File: src/rtl/ibtb_gh_tracker_if.sv
// Fetch/resolve/retire bus between the core pipeline and the ibtb global-history tracker.
interface ibtb_gh_tracker_if #(
  parameter int unsigned GH_BITS      = 12,
  parameter int unsigned CKPT_ENTRIES = 8
);
  localparam int unsigned IDX_W = $clog2(CKPT_ENTRIES);
  localparam int unsigned CNT_W = IDX_W + 1;

  logic               pred_valid;
  logic [37:0]        pred_tgt_pc38;
  logic               pred_ready;
  logic [IDX_W-1:0]   pred_ckpt_idx;
  logic [GH_BITS-1:0] read_ibtb_gh;
  logic               restore_valid;
  logic [IDX_W-1:0]   restore_ckpt_idx;
  logic [37:0]        restore_tgt_pc38;
  logic               retire_valid;
  logic [37:0]        retire_tgt_pc38;
  logic               retire_ckpt_valid;
  logic [GH_BITS-1:0] retire_ibtb_gh;
  logic               flush_valid;
  logic [CNT_W-1:0]   ckpt_count;

  modport master (
    output pred_valid, pred_tgt_pc38, restore_valid, restore_ckpt_idx, restore_tgt_pc38,
           retire_valid, retire_tgt_pc38, flush_valid,
    input  pred_ready, pred_ckpt_idx, read_ibtb_gh, retire_ckpt_valid, retire_ibtb_gh, ckpt_count
  );

  modport slave (
    input  pred_valid, pred_tgt_pc38, restore_valid, restore_ckpt_idx, restore_tgt_pc38,
           retire_valid, retire_tgt_pc38, flush_valid,
    output pred_ready, pred_ckpt_idx, read_ibtb_gh, retire_ckpt_valid, retire_ibtb_gh, ckpt_count
  );
endinterface

File: src/rtl/ibtb_gh_tracker.sv
// Speculative global history for the ibtb with a per-branch checkpoint queue,
// mispredict restore, flush to architectural history and retire-side history output.
module ibtb_gh_tracker #(
  parameter int unsigned GH_BITS      = 12,
  parameter int unsigned CKPT_ENTRIES = 8
) (
  input  logic            CLK,
  input  logic            nRST,
  ibtb_gh_tracker_if.slave bus
);
  localparam int unsigned IDX_W = $clog2(CKPT_ENTRIES);
  localparam int unsigned CNT_W = IDX_W + 1;

  logic [GH_BITS-1:0] gh_q, gh_d;
  logic [GH_BITS-1:0] arch_gh_q, arch_gh_d;
  logic [IDX_W-1:0]   head_q, head_d;
  logic [IDX_W-1:0]   tail_q, tail_d;
  logic [CNT_W-1:0]   count_q, count_d;
  logic [GH_BITS-1:0] ckpt_q [CKPT_ENTRIES];

  logic retire_fire;
  logic pred_fire;
  logic pred_ready_c;

  function automatic logic [GH_BITS-1:0] shift_gh(input logic [GH_BITS-1:0] g,
                                                  input logic [1:0]         t);
    return {g[GH_BITS-3:0], t};
  endfunction

  assign pred_ready_c = (count_q < CNT_W'(CKPT_ENTRIES));

  // Next-state: flush beats restore beats pred; retire is applied alongside all three.
  always_comb begin
    gh_d        = gh_q;
    arch_gh_d   = arch_gh_q;
    head_d      = head_q;
    tail_d      = tail_q;
    count_d     = count_q;
    pred_fire   = 1'b0;
    retire_fire = bus.retire_valid && (count_q != '0);

    if (retire_fire) begin
      arch_gh_d = shift_gh(arch_gh_q, bus.retire_tgt_pc38[1:0]);
      head_d    = head_q + IDX_W'(1);
    end

    if (bus.flush_valid) begin
      gh_d    = arch_gh_d;
      head_d  = '0;
      tail_d  = '0;
      count_d = '0;
    end else if (bus.restore_valid) begin
      gh_d    = shift_gh(ckpt_q[bus.restore_ckpt_idx], bus.restore_tgt_pc38[1:0]);
      tail_d  = bus.restore_ckpt_idx + IDX_W'(1);
      count_d = CNT_W'(IDX_W'(bus.restore_ckpt_idx - head_q)) + CNT_W'(1)
                - CNT_W'(retire_fire);
    end else if (bus.pred_valid && pred_ready_c) begin
      pred_fire = 1'b1;
      gh_d      = shift_gh(gh_q, bus.pred_tgt_pc38[1:0]);
      tail_d    = tail_q + IDX_W'(1);
      count_d   = count_q + CNT_W'(1) - CNT_W'(retire_fire);
    end else begin
      count_d   = count_q - CNT_W'(retire_fire);
    end
  end

  always_ff @(posedge CLK) begin
    if (!nRST) begin
      gh_q      <= '0;
      arch_gh_q <= '0;
      head_q    <= '0;
      tail_q    <= '0;
      count_q   <= '0;
    end else begin
      gh_q      <= gh_d;
      arch_gh_q <= arch_gh_d;
      head_q    <= head_d;
      tail_q    <= tail_d;
      count_q   <= count_d;
    end
  end

  // Checkpoint storage is data only and carries no reset.
  always_ff @(posedge CLK) begin
    if (nRST && pred_fire) begin
      ckpt_q[tail_q] <= gh_q;
    end
  end

  assign bus.read_ibtb_gh      = gh_q;
  assign bus.ckpt_count        = count_q;
  assign bus.pred_ready        = pred_ready_c;
  assign bus.pred_ckpt_idx     = tail_q;
  assign bus.retire_ckpt_valid = (count_q != '0);
  assign bus.retire_ibtb_gh    = ckpt_q[head_q];

  logic unused_tgt_bits;
  assign unused_tgt_bits = ^{bus.pred_tgt_pc38[37:2], bus.restore_tgt_pc38[37:2],
                             bus.retire_tgt_pc38[37:2]};
endmodule

File: src/flat_wrapper.sv
// flat-port wrapper written by rule: the top's interface ports become plain ports
module ibtb_gh_tracker_flat 
#(
  parameter int unsigned GH_BITS      = 12,
  parameter int unsigned CKPT_ENTRIES = 8
)
  (CLK, nRST, bus_pred_valid, bus_pred_tgt_pc38, bus_restore_valid, bus_restore_ckpt_idx, bus_restore_tgt_pc38, bus_retire_valid, bus_retire_tgt_pc38, bus_flush_valid, bus_pred_ready, bus_pred_ckpt_idx, bus_read_ibtb_gh, bus_retire_ckpt_valid, bus_retire_ibtb_gh, bus_ckpt_count);
  ibtb_gh_tracker_if #(.GH_BITS(GH_BITS), .CKPT_ENTRIES(CKPT_ENTRIES)) bus_i ();
  input  logic CLK;
  input  logic nRST;
  input wire logic [$bits(bus_i.pred_valid)-1:0] bus_pred_valid;
  input wire logic [$bits(bus_i.pred_tgt_pc38)-1:0] bus_pred_tgt_pc38;
  input wire logic [$bits(bus_i.restore_valid)-1:0] bus_restore_valid;
  input wire logic [$bits(bus_i.restore_ckpt_idx)-1:0] bus_restore_ckpt_idx;
  input wire logic [$bits(bus_i.restore_tgt_pc38)-1:0] bus_restore_tgt_pc38;
  input wire logic [$bits(bus_i.retire_valid)-1:0] bus_retire_valid;
  input wire logic [$bits(bus_i.retire_tgt_pc38)-1:0] bus_retire_tgt_pc38;
  input wire logic [$bits(bus_i.flush_valid)-1:0] bus_flush_valid;
  output wire logic [$bits(bus_i.pred_ready)-1:0] bus_pred_ready;
  output wire logic [$bits(bus_i.pred_ckpt_idx)-1:0] bus_pred_ckpt_idx;
  output wire logic [$bits(bus_i.read_ibtb_gh)-1:0] bus_read_ibtb_gh;
  output wire logic [$bits(bus_i.retire_ckpt_valid)-1:0] bus_retire_ckpt_valid;
  output wire logic [$bits(bus_i.retire_ibtb_gh)-1:0] bus_retire_ibtb_gh;
  output wire logic [$bits(bus_i.ckpt_count)-1:0] bus_ckpt_count;
  assign bus_i.pred_valid = bus_pred_valid;
  assign bus_i.pred_tgt_pc38 = bus_pred_tgt_pc38;
  assign bus_i.restore_valid = bus_restore_valid;
  assign bus_i.restore_ckpt_idx = bus_restore_ckpt_idx;
  assign bus_i.restore_tgt_pc38 = bus_restore_tgt_pc38;
  assign bus_i.retire_valid = bus_retire_valid;
  assign bus_i.retire_tgt_pc38 = bus_retire_tgt_pc38;
  assign bus_i.flush_valid = bus_flush_valid;
  assign bus_pred_ready = bus_i.pred_ready;
  assign bus_pred_ckpt_idx = bus_i.pred_ckpt_idx;
  assign bus_read_ibtb_gh = bus_i.read_ibtb_gh;
  assign bus_retire_ckpt_valid = bus_i.retire_ckpt_valid;
  assign bus_retire_ibtb_gh = bus_i.retire_ibtb_gh;
  assign bus_ckpt_count = bus_i.ckpt_count;
  ibtb_gh_tracker #(.GH_BITS(GH_BITS), .CKPT_ENTRIES(CKPT_ENTRIES)) u_core (.CLK(CLK), .nRST(nRST), .bus(bus_i));
endmodule
File: config.mk
export PLATFORM = asap7
export DESIGN_NAME = ibtb_gh_tracker_flat
export DESIGN_NICKNAME = d
export VERILOG_FILES = /design/src/rtl/ibtb_gh_tracker_if.sv /design/src/rtl/ibtb_gh_tracker.sv /design/src/flat_wrapper.sv
export SDC_FILE = /design/constraint.sdc
export NUM_CORES = 1
export LEC_CHECK = 0
export BUFFER_PORTS_ARGS = -buffer_cell BUFx2_ASAP7_75t_R
export CORE_MARGIN = 1
export CORE_UTILIZATION = 35
export CORNER = BC
export CTS_BUF_LIST = BUFx16f_ASAP7_75t_R
export CTS_CLUSTER_DIAMETER = 25
export DETAILED_ROUTE_END_ITERATION = 16
export PLACE_DENSITY = 0.55
export SLEW_MARGIN = 20
export SYNTH_ARGS = -nofsm -noshare
export SYNTH_HDL_FRONTEND = slang
export SYNTH_SLANG_ARGS = --single-unit
File: constraint.sdc
# times in ps, capacitances in fF
create_clock -name CLK -period 290 [get_ports CLK]
set_clock_uncertainty 10 [all_clocks]
set_input_delay 58 -clock CLK [delete_from_list [all_inputs] [get_ports CLK]]
set_output_delay 58 -clock CLK [all_outputs]
set_load 1 [all_outputs]
=== After elaboration in Yosys (flattened, before gate mapping) ===
Memories as Yosys holds them, arrays and structs flattened. A register that Yosys moved wholly into a read port is not among the register bits.
Cells that the tools add are included.

* Bits in registers: 34
* Bits in latches: 0
* Bits in writable memories: 96
* Bits in read-only memories: 0
* Input port bits: 123
* Output and inout bits: 33
* Logic and storage cells: 39
* Memories: 1

{| class="wikitable"
|+ Memories
! name !! words !! width !! rd ports !! clocked after Yosys merged registers in !! write ports !! line !! text
|-
| u_core.ckpt_q || 8 || 12 || 2 || 1 || 1 || ibtb_gh_tracker.sv:19 || <nowiki>logic [GH_BITS-1:0] ckpt_q [CKPT_ENTRIES];</nowiki>
|}

* Add/sub/neg operators: 9
* Multipliers: 0
* Divide/modulo/power cells: 0
* Magnitude comparators: 1
* Equality and inequality tests: 0
* Shifts and indexed selects: 0
* Multiplexer cells: 15
* Bitwise gates (word level): 1
* Reduce and logical (&&, ||, !) cells: 7

{| class="wikitable"
|+ Operators by type and width
! operator !! number
|-
| two-way mux 12 bit || 4
|-
| two-way mux 3 bit || 4
|-
| subtractor 4 x 1 -> 4 bit || 3
|-
| adder 3 x 1 -> 3 bit (second input constant) || 3
|-
| two-way mux 4 bit || 2
|-
| two-way mux 1 bit || 5
|-
| adder 3 x 1 -> 4 bit (second input constant) || 1
|-
| adder 4 x 1 -> 4 bit (second input constant) || 1
|-
| < comparator 4 bit (second input constant) || 1
|-
| nonzero test 4 bit || 1
|-
| logical AND 1 bit || 3
|-
| nonzero test 3 bit || 1
|-
| subtractor 3 bit || 1
|-
| nonzero test 2 bit || 1
|-
| OR reduction 2 bit || 1
|-
| NOT 1 bit || 1
|}

=== Depth between registers and ports, before layout ===
Gate-level depths: netlist of run 1.

* Depth in word-level cells: 8
* Gate-level depth with buffers: 10
* Gate-level depth less buffers: 7

=== Least setup slack after synthesis of run 1 ===
OpenSTA, ideal clock, no wires.

* Path type: input to register
* From: input port bus_restore_ckpt_idx[0]
* To: register u_core.count_q[2], in the netlist u_core.bus.ckpt_count[2]
* Setup time: 15.2 ps
* Data arrival time: 261.4 ps
* Data required time: 264.8 ps
* Setup slack: 3.4 ps
* Stages on the path: 10
* Buffers on the path: 3
* Cells stage by stage: BUFx3 BUFx2 BUFx2 OR2x2 FAx1 XOR2x2 XNOR2x2 XNOR2x2 NAND2x1 OA211x2

* Longest elaborated chain between the ends: 4

{| class="wikitable"
|+ RTL lines
! item !! line !! text
|-
| start: declaration || flat_wrapper.sv:14 || <nowiki>input wire logic [$bits(bus_i.restore_ckpt_idx)-1:0] bus_restore_ckpt_idx;</nowiki>
|-
| subtractor 3 bit || ibtb_gh_tracker.sv:55 || <nowiki>count_d = CNT_W'(IDX_W'(bus.restore_ckpt_idx - head_q)) + CNT_W'(1)</nowiki>
|-
| adder 3 x 1 -> 4 bit || ibtb_gh_tracker.sv:55 ||
|-
| subtractor 4 x 1 -> 4 bit || ibtb_gh_tracker.sv:56 || <nowiki>- CNT_W'(retire_fire);</nowiki>
|-
| two-way mux 4 bit || ibtb_gh_tracker.sv:52 || <nowiki>end else if (bus.restore_valid) begin</nowiki>
|-
| end signal: assignment || ibtb_gh_tracker.sv:79 || <nowiki>count_q <= count_d;</nowiki>
|-
| end: declaration || ibtb_gh_tracker.sv:18 || <nowiki>logic [CNT_W-1:0] count_q, count_d;</nowiki>
|}

No other way between the ends.
A chain may end at the register's enable or synchronous reset.

==> results.ini, run 1 <==
[status]
status = completed

[synth]
syn-cell-area_sq_um = 108
yosys_warnings = 1
synth_area_per_cell_sq_um = 0.123
yosysSeqAreaShare_pct = 35.9
postSynthCellCount = 879
yosysUniqueCellTypes = 35
ys_ff_latch = 133
syn-num-nets = 1003

[cts]
h-tree-depth = 4
clkSlewWorstSetupHoldPaths_ps = 10
ctsLongestPathBuffers = 2
clkLatencyLatePin_ps = 48
cts_sinks = 133
tritoncts = built
cts_setup_buffers = 0
root_buffer = BUFx16f
numCtsBuffers = 17

[global_route]
top_usage_layer = M2
grt_use_m3_pct = 15.6
grt_start_max_net_pins = 43
grt_usage_pct = 8.18
use_m4_pct = 1.98
grt_pass1_vias = 6595
grt_overflow = 0
grt_pass1_wl_mm = 3.83
m2_usage_pct = 20.5

[die]
initial_core_util_pct = 35.7
coreArea_sq_um = 302
die_x_um = 19.6
dieArea_sq_um = 383
pin_count = 156
rows = 64
die_h_um = 19.6

[critical_path]
crit_fanout = 41
cp-start-kind = flip-flop
crit_chain = BUFx10 > NAND2x1 > OA211x2 > OR3x1 > OA21x2 > BUFx2
cp.required_ps = 222
arrival_ps = 219
max_stage_delay_ps = 41
worstSetupEndpointType = primary output
r2r_start = u_core.bus.ckpt_count[0]$_SDFF_PP0_
slowest_stage = DFFHQNx1
critical_path_class = flip-flop to primary output

[sta]
setup_viol = 0
hold_violations = 0
tightest_slew_ps = 95.7
timing.final.max_slew_violations = 0
max_freq_ghz = 3.48
fin_crit_ps = 287
grt_setup_unrepaired = true
setup_ws_ps = 2.70
timing.final.crit_share_pct = 99.1
slew_headroom_pct = 70.1

[routing]
wl_per_cell_um = 2.51
drtPass1Iterations = 4
viasPerCell = 7.30
vias = 7551
drt-total-wl_mm = 2.59
drt_iter0_markers = 154
antenna_left = 0
drc = 0

[layout]
final_layout_size_suffix_gt1_share_pct = 40.0
multiInputGateArea_sq_um = 59.5
area_growth_pct = 9.81
seqCellArea_sq_um = 38.8
fill_cells = 1490
final_nets = 1017
diodes = 0

[pwr]
switchingPower_uw = 633
power_frac_comb_pct = 18.5
p_int_uw = 1680
swShare_pct = 27.3
leakagePower_uw = 0.0837
pwr-share-clk_pct = 42.9
seq_power_share_pct = 38.7
ir_drop_uv = 8650
finalPower_uw = 2320
power_density_nw_per_um2 = 19500

[placed_design]
hpwl_mm = 1.73
post-place-ws_ps = 39.0
io_buffers = 47
gp_congestion = 0.549

[min_path]
hold_start = bus_retire_tgt_pc38[1]
holdCritPathClass = input port to flip-flop

[run]
maxCapViolCount = 0

## cell type report
type,instances,area share [%]
tap,128,3.14
inverter,83,3.08
clock inverter,13,0.958
multi-input combinational,587,50.1
timing repair buffer,71,4.88
clock buffer,19,5.14
sequential,133,32.7
## state kept, by name, indices dropped and copies added, names as in the netlist, named ones only
register and flops:
u_core.ckpt_q 96, u_core.arch_gh_q 12, u_core.bus.read_ibtb_gh 12, u_core.bus.ckpt_count 4, u_core.bus.pred_ckpt_idx 3, u_core.head_q 3
## critical path: cells and delay by family, from the launching register on
family,cells,cell delay [ps]
flops,1,41
compound gates,2,42
simple gates,2,30
buf+inv,2,39
## kinds of logic after synthesis
family | Yosys count | share of synthesized area [%]
flip-flops | 133 | 35.9
AND/OR/NAND/NOR | 274 | 22.5
XOR/XNOR | 13 | 1.93
adder cells (fa/ha/maj) | 1 | 0.189
AO/OA/AOI/OAI | 299 | 30.4
buffers and inverters | 159 | 9.09
## metrics by stage
stage,utilization (%),std cells,instance area (sq um),setup TNS [ps],hold WS (ps)
after floorplan,-,879,108,0,24.6
after global placement,36.8,1002,111,0,25.6
after detailed placement,36.8,1002,111,0,25.9
after CTS,39.2,1034,119,0,15.9
after global routing,39.3,1034,119,-7.63,20.0
final,39.3,1034,119,0,21.5
## timing repair
item                                    4_1_cts  5_1_grt
endpoints found under the setup margin        5        9
hold buffers                                  0        0
gates cloned                                  0        0
gates resized for setup                       1        2
## power groups by stage
stage / registers (uW) / logic, uW / clock network (uW)
final: 896 / 428 / 993
after floorplan: 886 / 385 / 0
after global routing: 901 / 449 / 1020
after global placement: 916 / 429 / 0
after CTS: 897 / 431 / 1000
after detailed placement: 916 / 429 / 0
## cells in the mapped netlist
| cell type | n | area, sq um |
|---|---|---|
| AO221x1 | 1 | 0.146 |
| AO22x1 | 1 | 0.131 |
| OR2x2 | 5 | 0.437 |
| AOI22x1 | 2 | 0.292 |
| XOR2x2 | 3 | 0.481 |
| DFFHQNx1 | 133 | 38.8 |
| AO22x2 | 2 | 0.292 |
| OR4x1 | 1 | 0.102 |
| AOI211x1 | 2 | 0.350 |
| AND3x1 | 7 | 0.612 |
| AND4x2 | 1 | 0.117 |
| NOR2x1 | 33 | 2.89 |
| BUFx4f | 1 | 0.117 |
| OA222x2 | 2 | 0.350 |
| AND5x2 | 1 | 0.292 |
| XNOR2x2 | 10 | 1.60 |
| INVx2 | 2 | 0.117 |
| AO222x2 | 2 | 0.350 |
| OAI21x1 | 5 | 0.583 |
| AOI221x1 | 3 | 0.612 |
| AND4x1 | 7 | 0.714 |
| BUFx3 | 15 | 1.31 |
| OA211x2 | 74 | 8.63 |
| AO21x1 | 68 | 5.95 |
| FAx1 | 1 | 0.204 |
| OR3x1 | 23 | 2.01 |
| NAND2x1 | 125 | 10.9 |
| OR3x4 | 1 | 0.131 |
| AOI21x1 | 52 | 6.07 |
| OA21x2 | 82 | 8.37 |
| BUFx2 | 55 | 4.01 |
| BUFx6f | 5 | 0.729 |
| OA221x2 | 3 | 0.700 |
| AND2x2 | 70 | 6.12 |
| INVx1 | 81 | 3.54 |
## layout by cell type, fill, tap and decap left out, types with 7 or more instances in the layout
cell type  Yosys  layout
DFFHQNx1     133     132
NAND2x1      125     125
OA21x2        82      82
INVx1         81      81
OA211x2       74      74
AND2x2        70      70
AO21x1        68      68
AOI21x1       52      52
BUFx2         55      47
NOR2x1        33      33
OR3x1         23      23
BUFx3         15      20
BUFx16f        0      19
XNOR2x2       10      10
AND4x1         7       7
AND3x1         7       7
## worst paths after layout
kind,endpoint,slack [ps],depth (start not counted)
setup / recovery,bus_retire_ibtb_gh[4],3,6
hold / removal,u_core.arch_gh_q[1]$_SDFF_PN0_,21,2
setup reg to reg,u_core.bus.ckpt_count[1]$_SDFF_PP0_,69,5
hold reg to reg,u_core.ckpt_q[5][11]$_DFFE_PP_,26,1
## per-layer routing
layer,routed length (um),vias to the layer above
M6,0,0
M1,-,2973
M4,182,35
M2,1180,4213
M7,0,-
M3,1200,330
M5,35,0
No activity file was read; power rests on OpenSTA's default activity.
==> run 2: changes to the inputs <==
Settings changed: CORE_UTILIZATION 35 to 51, PLACE_DENSITY 0.55 to 0.75.
==> results.ini, run 2 (same netlist as run 1, synthesis figures left out) <==
[status]
status = completed

[critical_path]
critical_path_class = flip-flop to primary output
arrival_ps = 219  ; about the same
crit_fanout = 5  ; -88%
worstSetupEndpointType = primary output
cp-start-kind = flip-flop
cp.required_ps = 222  ; about the same

[placed_design]
post-place-ws_ps = 43.4  ; +4.35 ps
io_buffers = 47  ; unchanged
gp_congestion = 0.588  ; +7.2%
hpwl_mm = 1.61  ; -6.9%

[routing]
vias = 7967  ; +5.5%
wl_per_cell_um = 2.54  ; +1.4%
drc = 0  ; unchanged
drt_iter0_markers = 191  ; +24%
viasPerCell = 7.75  ; +6.1%
antenna_left = 0  ; unchanged
drtPass1Iterations = 4  ; unchanged
drt-total-wl_mm = 2.61  ; +0.81%

[die]
rows = 53  ; -17%
die_x_um = 16.6  ; -15%
initial_core_util_pct = 52.0  ; +16 points
coreArea_sq_um = 208  ; -31%
die_h_um = 16.6  ; -15%
pin_count = 156  ; unchanged
dieArea_sq_um = 274  ; -28%

[pwr]
finalPower_uw = 2430  ; +4.7%
pwr-share-clk_pct = 44.5  ; +1.6 points
ir_drop_uv = 8390  ; -3.0%
switchingPower_uw = 641  ; +1.3%
power_density_nw_per_um2 = 19700  ; +1.0%
p_int_uw = 1780  ; +5.9%
power_frac_comb_pct = 18.3  ; -0.2 points
leakagePower_uw = 0.0926  ; +11%
seq_power_share_pct = 37.2  ; -1.5 points
swShare_pct = 26.4  ; -0.88 points

[layout]
largest_register_ffs = 96  ; unchanged
final_nets = 1033  ; +1.6%
layout_common_cells = 131 x DFFHQNx1, 113 x NAND2x1, 82 x OA21x2, 79 x INVx1, 74 x OA211x2
final_layout_size_suffix_gt1_share_pct = 42.6  ; +2.7 points
final_common_cell = DFFHQNx1
regMostFlops = u_core.ckpt_q
diodes = 0  ; unchanged
area_growth_pct = 13.8

[sta]
tightest_slew_ps = 88.6  ; -7.04 ps
setup_viol = 0  ; unchanged
timing.final.max_slew_violations = 0  ; unchanged
fin_crit_ps = 287  ; -0.318 ps
grt_setup_unrepaired = true
max_freq_ghz = 3.48  ; +0.11%
fin_setup_tns_ps = 0  ; unchanged
slew_headroom_pct = 72.3  ; +2.2 points
hold_violations = 0  ; unchanged
setup_ws_ps = 3.02  ; +0.318 ps
timing.final.crit_share_pct = 99.0  ; -0.11 points

[global_route]
grt_usage_pct = 11.0  ; +2.8 points
grt_start_max_net_pins = 42  ; -2.3%
grt_pass1_wl_mm = 3.77  ; -1.7%
grt_pass1_vias = 6983  ; +5.9%
grt_overflow = 0  ; unchanged

[min_path]
holdCritPathClass = input port to flip-flop

[cts]
tritoncts = built
clkLatencyLatePin_ps = 48  ; about the same
cts_sinks = 133  ; unchanged
ctsLongestPathBuffers = 2  ; unchanged
h-tree-depth = 4  ; unchanged
clkSlewWorstSetupHoldPaths_ps = 12  ; +2 ps
root_buffer = BUFx16f
numCtsBuffers = 17  ; unchanged

[run]
maxCapViolCount = 0  ; unchanged

run 2: cell count changes in the layout (fill, tap and decap cells not counted), sizes merged:
cell  change
INV       -3
BUF      +19
run 2: worst paths after layout:
kind / start / end / slack [ps] / depth (start not counted)
setup / recovery: flip-flop / bus_retire_ibtb_gh[1] / 3 / 7
setup reg to reg: u_core.bus.ckpt_count[0]$_SDFF_PP0_ / u_core.bus.ckpt_count[1]$_SDFF_PP0_ / 62 / 5
hold / removal: bus_retire_tgt_pc38[1] / u_core.arch_gh_q[1]$_SDFF_PN0_ / 21 / 2
hold reg to reg: u_core.ckpt_q[5][11]$_DFFE_PP_ / u_core.ckpt_q[5][11]$_DFFE_PP_ / 26 / 1
run 2: worst max-delay path: stages, from the launching register on:
cell and delay, ps:
DFFHQNx2 51, BUFx6f 18, BUFx4f 18, NAND2x1 7, OA211x2 27, OR3x1 20
OA21x2 14, BUFx2 14
run 2: power by group through the flow:
| stage | Clock (uW) | Combinational [uW] | Sequential, uW |
|---|---|---|---|
| final | 1080 | 444 | 903 |
| after global routing | 1100 | 462 | 907 |
| after CTS | 1080 | 432 | 898 |
| after detailed placement | 0 | 423 | 917 |
| after global placement | 0 | 421 | 916 |
| after floorplan | 0 | 385 | 886 |
run 2: per-stage QoR:
step	hold WS (ps)	area (sq um)	utilization, %	std cells
2_1_floorplan	24.6	108	-	879
3_3_place_gp	25.7	111	53.4	979
3_5_place_dp	25.9	111	53.4	979
4_1_cts	18.6	120	57.8	1016
5_1_grt	18.7	123	59.2	1028
6_report	20.6	123	59.2	1028
run 2: what timing repair did:
action                     in CTS  in global routing
setup endpoints to repair      11                 12
gates cloned                    3                  8
pin swaps                       2                 21
setup buffers                   2                  4
gates resized for setup         2                 40
hold buffers                    0                  0
run 2: area by class of cell:
cell class / instances / area, sq um
repair buffers: 87 / 9.29
well taps: 106 / 3.09
flip-flops and latches: 133 / 38.8
inverters: 83 / 3.72
clock buffers: 22 / 7.06
fillers: 1060 / 84.9
multi-input cells: 587 / 60.2
clock inverters: 10 / 0.875
run 2: routing by layer:
| layer | wire length (um) | global-route usage (%) | part of all wire, % |
|---|---|---|---|
| M6 | 0 | 0 | 0 |
| M7 | 0 | 0 | 0 |
| M5 | 50 | 2.20 | 1.9 |
| M4 | 320 | 2.90 | 12 |
| M3 | 1280 | 22.2 | 49 |
| M2 | 960 | 26.1 | 37 |
==> run 3: changes to the inputs <==
Settings changed: CELL_PAD_IN_SITES_DETAIL_PLACEMENT set to 0, CELL_PAD_IN_SITES_GLOBAL_PLACEMENT set to 1, CORE_UTILIZATION 51 to 40, PLACE_DENSITY 0.75 to 0.76.
==> results.ini, run 3 (same netlist as run 1, synthesis figures left out) <==
[placed_design]
placedCellCount = 994  ; +1.5%
place_area_sq_um = 112  ; +0.45%
gp_congestion = 0.568  ; -3.4%
io_buffers = 47  ; unchanged
hpwl_mm = 1.71  ; +6.2%

[routing]
viasPerCell = 7.39  ; -4.6%
drt-total-wl_mm = 2.61  ; about the same
drt_iter0_markers = 135  ; -29%
wl_per_cell_um = 2.53  ; -0.50%
drtPass1Iterations = 4  ; unchanged
antenna_left = 0  ; unchanged
drc = 0  ; unchanged
vias = 7641  ; -4.1%

[critical_path]
r2r_start = u_core.bus.ckpt_count[3]$_SDFF_PP0_
arrival_ps = 220  ; about the same
critical_path_class = flip-flop to primary output
cp-start-kind = flip-flop
r2r_slack_ps = 61  ; about the same
worstSetupEndpointType = primary output
reg2reg_depth = 5  ; unchanged
crit_fanout = 41  ; +36
r2r-end = u_core.bus.read_ibtb_gh[4]$_SDFFE_PN0P_
cp.required_ps = 222  ; about the same

[cts]
root_buffer = BUFx16f
clkSlewWorstSetupHoldPaths_ps = 10  ; -2 ps
cts_sinks = 133  ; unchanged
cts_hold_buf = 0  ; unchanged
ctsLongestPathBuffers = 2  ; unchanged
tritoncts = built
clkLatencyLatePin_ps = 49  ; about the same
numCtsBuffers = 17  ; unchanged
h-tree-depth = 4  ; unchanged

[die]
coreArea_sq_um = 265  ; +28%
die_x_um = 18.4  ; +11%
die_h_um = 18.4  ; +11%
initial_core_util_pct = 40.8  ; -11 points
pin_count = 156  ; unchanged
dieArea_sq_um = 340  ; +24%
rows = 60  ; +13%

[layout]
diodes = 0  ; unchanged
final_common_cell = DFFHQNx1
final_layout_size_suffix_gt1_share_pct = 40.5  ; -2.1 points
largest_register_ffs = 96  ; unchanged
final_nets = 1025  ; -0.77%
fill_cells = 1402  ; +32%
fin_area_sq_um = 120  ; -2.5%
stdcell_count = 1034  ; +0.58%
area_growth_pct = 11.0
layout_common_cells = 132 x DFFHQNx1, 125 x NAND2x1, 82 x OA21x2, 81 x INVx1, 74 x OA211x2
regMostFlops = u_core.ckpt_q

[sta]
setup_viol = 0  ; unchanged
timing.final.max_slew_violations = 0  ; unchanged
max_freq_ghz = 3.47  ; -0.28%
slew_headroom_pct = 70.9  ; -1.4 points
hold_violations = 0  ; unchanged
grt_setup_unrepaired = false
fin_crit_ps = 288  ; +0.792 ps
tightest_slew_ps = 93.2  ; +4.54 ps
timing.final.crit_share_pct = 99.2  ; +0.27 points
fin_setup_tns_ps = 0  ; unchanged

[global_route]
grt_overflow = 0  ; unchanged
grt_usage_pct = 9.05  ; -1.9 points
grt_pass1_vias = 6874  ; -1.6%
grt_pass1_wl_mm = 3.80  ; +0.90%
grt_start_max_net_pins = 68  ; +62%

[pwr]
p_int_uw = 1650  ; -7.5%
pwr-share-clk_pct = 40.7  ; -3.8 points
seq_power_share_pct = 40.0  ; +2.8 points
ir_drop_uv = 9190  ; +9.5%
finalPower_uw = 2250  ; -7.2%
swShare_pct = 26.7  ; +0.26 points
leakagePower_uw = 0.0873  ; -5.7%
power_density_nw_per_um2 = 18800  ; -4.8%
switchingPower_uw = 601  ; -6.3%
power_frac_comb_pct = 19.3  ; +1.0 points

[run]
maxCapViolCount = 0  ; unchanged

[min_path]
hold-path-endpoint = u_core.arch_gh_q[0]$_SDFF_PN0_
holdCritPathClass = input port to flip-flop
hold_start = bus_retire_tgt_pc38[0]
min_path_cells = 2  ; unchanged

[status]
status = completed

run 3: cell count changes in the layout (fill, tap and decap cells not counted), sizes merged:
cell / change
INV: +4
BUF: -12
run 3: timing repair:
action	in CTS	in global routing
setup buffers	0	3
endpoints found under the hold margin	0	0
pin swaps	0	3
cloned	0	5
setup endpoints to repair	8	12
resized for setup	1	3
run 3: worst max path at each step:
stage                            startpoint                                       to  slack (ps)  cells past startpoint
finish                            flip-flop                    bus_retire_ibtb_gh[7]           2                      5
global route                      flip-flop                    bus_retire_ibtb_gh[3]         0.8                      7
CTS                               flip-flop                   bus_retire_ibtb_gh[10]         0.5                      5
detailed placement  bus_restore_ckpt_idx[1]  u_core.bus.read_ibtb_gh[4]$_SDFFE_PN0P_          37                      7
global placement    bus_restore_ckpt_idx[1]  u_core.bus.read_ibtb_gh[4]$_SDFFE_PN0P_          36                      7
floorplan           bus_restore_ckpt_idx[0]      u_core.bus.ckpt_count[2]$_SDFF_PP0_           3                     10
run 3: worst max-delay path, stage by stage (launching register included):
cell and delay, ps:
DFFHQNx1 42, BUFx10 28, OA211x2 41, OR3x1 20, OA21x2 13, BUFx2 14
run 3: per-layer routing:
| layer | track usage (%) | vias up | routed length (um) |
|---|---|---|---|
| M5 | 1.81 | 0 | 36 |
| M4 | 2.59 | 43 | 242 |
| M6 | 0 | 0 | 0 |
| M3 | 18.2 | 402 | 1270 |
| M2 | 21.5 | 4207 | 1060 |
| M7 | 0 | - | 0 |
| M1 | - | 2989 | - |
run 3: area by class of cell:
class | count | area, sq um | share of cell area [%]
multi-input combinational | 587 | 59.5 | 49.6
sequential | 133 | 38.8 | 32.3
timing repair buffer | 79 | 7.86 | 6.55
clock buffer | 18 | 5.77 | 4.81
inverter | 83 | 3.69 | 3.08
tap | 120 | 3.50 | 2.92
clock inverter | 14 | 0.846 | 0.705
run 3: power by group through the flow:
stage | Clock, uW | Combinational [uW] | Sequential (uW)
floorplan | 0 | 385 | 886
global placement | 0 | 426 | 917
detailed placement | 0 | 427 | 918
CTS | 920 | 429 | 901
global route | 944 | 457 | 904
finish | 917 | 435 | 900
run 3: stage by stage:
stage / setup slack, ps / utilization [%] / hold WS [ps]
CTS: 0.484 / 44.6 / 16.9
global placement: 35.9 / 42.1 / 25.6
global route: 0.846 / 45.2 / 20.3
detailed placement: 37.4 / 42.1 / 25.8
finish: 2.23 / 45.2 / 21.8
floorplan: 3.37 / - / 24.6
